<file path="src/rtl/router_pkg.sv">
// Shared definitions for the router port drain path.
// Holds the header field widths, the header field accessors, the drain FSM
// state encoding and the skid buffer entry layout.
package router_pkg;

    localparam int LEN_W  = 6;
    localparam int ADDR_W = 2;
    localparam int BYTE_W = 8;

    typedef enum logic [2:0] {
        IDLE,
        HDR,
        PAY,
        PAR,
        DONE
    } drain_state_e;

    typedef struct packed {
        logic              last;
        logic [BYTE_W-1:0] data;
    } skid_entry_t;

    // Header layout: {len[7:2], addr[1:0]}
    function automatic logic [LEN_W-1:0] hdr_len(input logic [BYTE_W-1:0] hdr);
        return hdr[BYTE_W-1:ADDR_W];
    endfunction

    function automatic logic [ADDR_W-1:0] hdr_addr(input logic [BYTE_W-1:0] hdr);
        return hdr[ADDR_W-1:0];
    endfunction

endpackage

</file>
<file path="src/rtl/rx_skid_buf.sv">
// Two-entry byte FIFO between the port FIFO reader and the downstream
// ready/valid interface. Each entry carries a data byte and its last marker.
// Ports:
//   clock, reset_n      clock, asynchronous active-low reset
//   flush               drop every stored entry (packet abort)
//   push, push_data,    write one entry; the caller guarantees space via count
//   push_last
//   m_valid, m_data,    output side, head entry of the FIFO
//   m_last, m_ready
//   count               current occupancy, 0..2
module rx_skid_buf
    import router_pkg::*;
(
    input  logic              clock,
    input  logic              reset_n,
    input  logic              flush,
    input  logic              push,
    input  logic [BYTE_W-1:0] push_data,
    input  logic              push_last,
    output logic              m_valid,
    output logic [BYTE_W-1:0] m_data,
    output logic              m_last,
    input  logic              m_ready,
    output logic [1:0]        count
);

    skid_entry_t mem [2];
    logic        rd_ptr;
    logic        wr_ptr;
    logic        pop;
    logic        do_push;

    assign m_valid = (count != 2'd0);
    assign m_data  = mem[rd_ptr].data;
    assign m_last  = mem[rd_ptr].last & m_valid;
    assign pop     = m_valid & m_ready;
    // A push into a full buffer is accepted only when the head leaves the same cycle.
    assign do_push = push & ((count != 2'd2) | pop);

    always_ff @(posedge clock or negedge reset_n) begin
        if (!reset_n) begin
            // NOTE: storage is reset here on purpose: m_data must read 0 while in
            // reset; larger RAMs would normally be left unreset.
            mem[0] <= '0;
            mem[1] <= '0;
            rd_ptr <= 1'b0;
            wr_ptr <= 1'b0;
            count  <= 2'd0;
        end else if (flush) begin
            rd_ptr <= 1'b0;
            wr_ptr <= 1'b0;
            count  <= 2'd0;
        end else begin
            if (do_push) begin
                mem[wr_ptr] <= '{last: push_last, data: push_data};
                wr_ptr      <= ~wr_ptr;
            end
            if (pop) begin
                rd_ptr <= ~rd_ptr;
            end
            unique case ({do_push, pop})
                2'b10:   count <= count + 2'd1;
                2'b01:   count <= count - 2'd1;
                default: count <= count;
            endcase
        end
    end

endmodule

</file>
<file path="src/rtl/router_port_drain.sv">
// Downstream consumer for one router output port.
// Pops packets {hdr, payload[len], parity} from the port FIFO, forwards the
// header and payload as a ready/valid byte stream with a last marker, checks
// parity and address, and reports a one-cycle status pulse per packet.
// Ports:
//   clock, reset_n                 clock, asynchronous active-low reset
//   valid_out, data_out, read_enb  port FIFO read side (read latency 1)
//   m_valid, m_data, m_last,       forwarded byte stream
//   m_ready
//   sts_valid, sts_len,            per-packet status, fields valid with sts_valid
//   sts_par_err, sts_addr_err,
//   sts_abort
module router_port_drain
    import router_pkg::*;
#(
    parameter logic [ADDR_W-1:0] PORT_ID   = 2'd0,
    parameter int unsigned       STALL_MAX = 64
) (
    input  logic              clock,
    input  logic              reset_n,
    input  logic              valid_out,
    input  logic [BYTE_W-1:0] data_out,
    output logic              read_enb,
    output logic              m_valid,
    output logic [BYTE_W-1:0] m_data,
    output logic              m_last,
    input  logic              m_ready,
    output logic              sts_valid,
    output logic [LEN_W-1:0]  sts_len,
    output logic              sts_par_err,
    output logic              sts_addr_err,
    output logic              sts_abort
);

    localparam int STALL_W = $clog2(STALL_MAX + 1);

    drain_state_e       state;
    drain_state_e       state_nxt;
    logic               in_flight;    // a read was issued last cycle; its byte is on data_out now
    logic [LEN_W-1:0]   req_cnt;      // reads issued in the current state
    logic [LEN_W-1:0]   land_cnt;     // payload bytes captured so far
    logic [LEN_W-1:0]   len_q;
    logic [BYTE_W-1:0]  acc;
    logic [STALL_W-1:0] stall_cnt;
    logic [1:0]         skid_count;
    logic               land;
    logic               in_body;
    logic               stall_hit;
    logic               credit_ok;
    logic               want_rd;
    logic               pay_last;
    logic               skid_push;
    logic               skid_push_last;

    assign land      = in_flight;
    assign in_body   = (state == PAY) || (state == PAR);
    // A landing byte wins over the timeout: it proves the FIFO is still delivering.
    assign stall_hit = in_body && !land && (stall_cnt == STALL_W'(STALL_MAX));
    // Forwarded bytes need a skid slot reserved at issue time, so in-flight reads count.
    assign credit_ok = (skid_count + {1'b0, in_flight}) < 2'd2;
    // Compare before increment so len=63 terminates without the 6-bit counter wrapping.
    assign pay_last  = (land_cnt == len_q - LEN_W'(1));

    always_comb begin
        // NOTE: every combinational output gets a default first so no path leaves it unassigned (no latch).
        want_rd = 1'b0;
        unique case (state)
            HDR:     want_rd = (req_cnt == '0) && credit_ok;
            PAY:     want_rd = (req_cnt < len_q) && credit_ok;
            PAR:     want_rd = (req_cnt == '0);
            default: want_rd = 1'b0;
        endcase
    end

    assign read_enb  = valid_out && want_rd && !stall_hit;
    assign sts_valid = (state == DONE);

    always_comb begin
        state_nxt = state;
        unique case (state)
            IDLE: if (valid_out) state_nxt = HDR;
            HDR:  if (land) state_nxt = (hdr_len(data_out) == '0) ? PAR : PAY;
            PAY: begin
                if (stall_hit)             state_nxt = DONE;
                else if (land && pay_last) state_nxt = PAR;
            end
            PAR:  if (stall_hit || land) state_nxt = DONE;
            DONE: state_nxt = IDLE;
            default: state_nxt = IDLE;
        endcase
    end

    // NOTE: sequential state uses non-blocking assignments so every register samples pre-edge values.
    always_ff @(posedge clock or negedge reset_n) begin
        if (!reset_n) begin
            state     <= IDLE;
            in_flight <= 1'b0;
            req_cnt   <= '0;
            land_cnt  <= '0;
            len_q     <= '0;
            acc       <= '0;
            stall_cnt <= '0;
        end else begin
            state     <= state_nxt;
            in_flight <= read_enb;

            if (state_nxt != state) req_cnt <= '0;
            else if (read_enb)      req_cnt <= req_cnt + LEN_W'(1);

            if (state != PAY) land_cnt <= '0;
            else if (land)    land_cnt <= land_cnt + LEN_W'(1);

            if (!in_body || land)
                stall_cnt <= '0;
            else if (!valid_out && stall_cnt != STALL_W'(STALL_MAX))
                stall_cnt <= stall_cnt + STALL_W'(1);

            if (land && state == HDR) begin
                len_q <= hdr_len(data_out);
                acc   <= data_out;
            end else if (land && state == PAY) begin
                acc   <= acc ^ data_out;
            end
        end
    end

    always_ff @(posedge clock or negedge reset_n) begin
        if (!reset_n) begin
            sts_len      <= '0;
            sts_addr_err <= 1'b0;
            sts_par_err  <= 1'b0;
            sts_abort    <= 1'b0;
        end else if (land && state == HDR) begin
            sts_len      <= hdr_len(data_out);
            sts_addr_err <= (hdr_addr(data_out) != PORT_ID);
            sts_par_err  <= 1'b0;
            sts_abort    <= 1'b0;
        end else if (land && state == PAR) begin
            sts_par_err  <= (acc != data_out);
        end else if (stall_hit) begin
            sts_par_err  <= 1'b1;
            sts_abort    <= 1'b1;
        end
    end

    // Header and payload go downstream; the parity byte only feeds the checker.
    assign skid_push      = land && ((state == HDR) || (state == PAY));
    assign skid_push_last = (state == HDR) ? (hdr_len(data_out) == '0) : pay_last;

    rx_skid_buf u_skid (
        .clock     (clock),
        .reset_n   (reset_n),
        .flush     (stall_hit),
        .push      (skid_push),
        .push_data (data_out),
        .push_last (skid_push_last),
        .m_valid   (m_valid),
        .m_data    (m_data),
        .m_last    (m_last),
        .m_ready   (m_ready),
        .count     (skid_count)
    );

endmodule

</file>
<file path="config.mk">
export PLATFORM = ihp-sg13g2
export DESIGN_NAME = router_port_drain
export DESIGN_NICKNAME = d
export VERILOG_FILES = /design/src/rtl/router_pkg.sv /design/src/rtl/rx_skid_buf.sv /design/src/rtl/router_port_drain.sv
export SDC_FILE = /design/constraint.sdc
export NUM_CORES = 1
export LEC_CHECK = 0
export BUFFER_PORTS_ARGS = -buffer_cell sg13g2_buf_2
export CORE_UTILIZATION = 35
export DETAILED_ROUTE_END_ITERATION = 10
export PLACE_DENSITY_LB_ADDON = 0.1
export SLEW_MARGIN = 5
export SYNTH_ARGS = -nofsm -noshare
export SYNTH_HDL_FRONTEND = slang
export SYNTH_SLANG_ARGS = --single-unit
export TNS_END_PERCENT = 50
</file>
<file path="constraint.sdc">
create_clock -name clock -period 1.4 [get_ports clock]
set_input_delay 0.14 -clock clock [delete_from_list [all_inputs] [get_ports clock]]
set_output_delay 0.14 -clock clock [all_outputs]
set_load 0.05 [all_outputs]
</file>
==> metrics <==
largest net degree at the start of global routing=17; vias after detailed routing=2634; GRT Total Usage=5.70%; die width=166 um; Clk pin slew, worst setup/hold paths=30 ps; cell chain of the critical path=or4_1 > nor4_2 > nand2_1 > a21oi_2 > o21ai_1 > inv_4 > buf_1 > buf_8 > buf_2 > nand4_1 > a21oi_1; final setup fails=2; CP max stage cell=or4_1; CTS sink cnt=62; slowest stage delay, CP=220 ps; Placer Congestion=0.467; Peak VDD IR=between 0.008 and 0.009 V; worst hold path class=primary input to register; Post-DRT Antenna Nets=0; largest family of logic cells by synthesized area=simple AND/OR/NAND/NOR gates; Final min period=~1500 ps; core area=16800 um^2; number of fill cells=1044; Total Wirelength=11100 um; Finished Cell Area=~7200 um^2; TritonCTS Buffers=17; worst setup path class=register to register; synthesized area per cell=17.9 um^2; Critical Path Source Type=register; H-tree Lvls=4; Synth Register Bits=62; via/cell ratio=5.97; max-fanout violation count=1; total inserted antenna cells=0; CTS tree=done; Starting DRT DRC Count=about 150; Clock Skew=approximately 4.4 ps; row count=34; synthesized cell area=6000 um^2; DRC Markers=0; Tightest Pin Transition=236 ps; vias in the first global route=between 2000 and 3000; Worst EP required=1600 ps; crit path capture type=register; final slew viol count=0; maxcap violations=0; Hold Vio Cnt, Final=0; Well Taps=0; Crit Path Max Fanout=7; sequential share of the synthesized area=~50%; initial core utilization=35.8%; Detailed Place HPWL=slightly above 8000 um; post-route total power=8.17 mW; TritonRoute pass-1 iters=4; Area after DPL=6530 um^2; Tcrit/Tclk final=104%; area of the multi-input gates=2790 um^2; WL Metal3=5210 um; xor/xnor share of the synthesized area=7.02%; gr ovfl total=0; leakage=635 nW; Register Area=3050 um^2; Critical Path AT=1650 ps; Ys Warns=1; share of layout cells above drive strength 1=approximately 18%; Slew HR=90.6%; Final WS setup=-52.7 ps; syn nets=347; Max Freq=0.688 GHz; die area=27500 um^2; setup TNS=-70.1 ps; violated checks=fanout limit, setup timing; simple-gate portion of the synthesized area=18.0%; Die Span Y=166 um; outcome=finished with violations; Metal4 wirelength from detailed routing=~120 um; Nets=440; initial antenna violation count=0; PortBufs=32; area growth from synthesis to final layout=20.1%; I/O pin total=33; Post-Syn Instances=roughly 340; clock root cell=buf_4; routed length per instance=25.1 um; Metal2 wire length=5750 um; RSZ-0062 raised after global routing=true; multiplexer share of the synthesized area=10.6%; Layout Utilization=42.9%; first-pass GRT wire length=17800 um; Worst-Skew Late Latency=330 ps; pwr dens=about 1100 nW/um^2; complex-gate fraction of the synthesized area=10.3%; post-synth cell types=32; CTS max path bufs=2; worst slack, placed=55.5 ps
==> critical path: cells and delay by family, from the launching register on <==
family / cells / cell delay [ps]
compound gates: 3 / 280
buf+inv: 4 / 290
flops: 1 / 200
simple gates: 4 / 550
==> layout make-up <==
| type | instances | share of cell area [%] |
|---|---|---|
| clock inverters | 2 | 0.151 |
| multi-input cells | 244 | 38.7 |
| inverters | 17 | 1.39 |
| repair buffers | 86 | 10.8 |
| clock buffers | 30 | 6.75 |
| flip-flops and latches | 62 | 42.3 |
==> registers in the layout, indices dropped and copies added, names as in the netlist <==
| register | flops |
|---|---|
| req_cnt | 6 |
| u_skid.count | 2 |
| stall_cnt | 7 |
| sts_addr_err | 1 |
| sts_len | 6 |
| u_skid.wr_ptr | 1 |
| acc | 8 |
| sts_abort | 1 |
| sts_par_err | 1 |
| in_flight | 1 |
| u_skid.rd_ptr | 1 |
| land_cnt | 6 |
| state | 3 |
| u_skid.mem | 18 |
==> layout by cell type (no fill, tap or decap), types with 2 or more instances in the layout <==
cell	count
dfrbpq_1	56
buf_1	54
buf_2	38
mux2_1	35
nor2_1	29
a21oi_1	27
o21ai_1	24
xnor2_1	20
buf_8	19
inv_1	17
nand3_1	15
nand2_1	12
xor2_1	9
and2_1	8
nor3_1	8
nor2b_1	7
nand2b_1	7
a21o_1	6
dfrbpq_2	6
or2_1	5
nand4_1	5
or4_1	4
nor4_2	3
nor4_1	3
a221oi_1	3
buf_4	3
nor3_2	2
a22oi_1	2
nor2b_2	2
nand2b_2	2
nand3b_1	2
dlygate4sd3_1	2
==> metal layers <==
metal / part of all wire (%) / track usage, %
Metal4: 1.0 / 0
Metal2: 52 / 13.7
Metal3: 47 / 9.52
Metal5: 0 / 0
==> per-stage QoR <==
stage	cells	hold WS, ps
floorplan	335	234
global placement	398	288
detailed placement	398	282
CTS	434	3.29
global route	441	6.26
finish	441	18.9
==> kinds of logic after synthesis <==
| family | after synthesis |
|---|---|
| multiplexers | 35 |
| AND/OR/NAND/NOR | 117 |
| buffers and inverters | 29 |
| XOR/XNOR | 29 |
| flip-flops | 62 |
| AO/OA/AOI/OAI | 63 |
==> synth_stat cells (all sizes together) <==
| cell | number | share of area [%] |
|---|---|---|
| buf | 12 | 1.8 |
| a21oi | 28 | 4.3 |
| and2 | 8 | 1.2 |
| inv | 17 | 1.6 |
| xor2 | 9 | 2.2 |
| nand2 | 12 | 1.5 |
| or2 | 5 | 0.76 |
| nor2 | 30 | 3.7 |
| nor4 | 6 | 1.5 |
| nand3 | 15 | 2.3 |
| nand2b | 9 | 1.4 |
| nor2b | 9 | 1.4 |
| xnor2 | 20 | 4.8 |
| nor3 | 10 | 1.8 |
| a21o | 6 | 1.3 |
| and3 | 1 | 0.21 |
| mux2 | 35 | 11 |
| or3 | 1 | 0.21 |
| nand3b | 2 | 0.42 |
| a221oi | 3 | 0.73 |
| o21ai | 24 | 3.6 |
| a22oi | 2 | 0.36 |
| or4 | 4 | 0.97 |
| dfrbpq | 62 | 51 |
| nand4 | 5 | 0.91 |
==> report_power, final <==
| group | internal, mW | switching, mW |
|---|---|---|
| Combinational | 1.31 | 1.61 |
| Clock | 0.968 | 0.555 |
| Sequential | 3.35 | 0.370 |
==> worst paths after layout <==
path                       depth (start not counted)                         to  slack (ps)                 startpoint
max in group asynchronous                          3     sts_len[4]$_DFFE_PN0P_         930                    reset_n
max                                               11     req_cnt[2]$_DFFE_PN0P_         -50     req_cnt[1]$_DFFE_PN0P_
min reg2reg                                        2  u_skid.wr_ptr$_DFFE_PN0P_         300  u_skid.wr_ptr$_DFFE_PN0P_
max reg2reg                                       11     req_cnt[2]$_DFFE_PN0P_         -50     req_cnt[1]$_DFFE_PN0P_
min                                                3         acc[1]$_DFFE_PN0P_          20                data_out[1]
min in group asynchronous                          1   stall_cnt[1]$_DFFE_PN0P_          50                    reset_n
==> what timing repair did <==
action | in CTS | in global routing
setup buffers | 2 | 7
endpoints found under the setup margin | 1 | 10
pin swaps | 2 | 5
gates resized for setup | 8 | 11
hold buffers | 2 | 0
endpoints found under the hold margin | 2 | 0
Note: power is estimated with default switching activity, not from simulation.
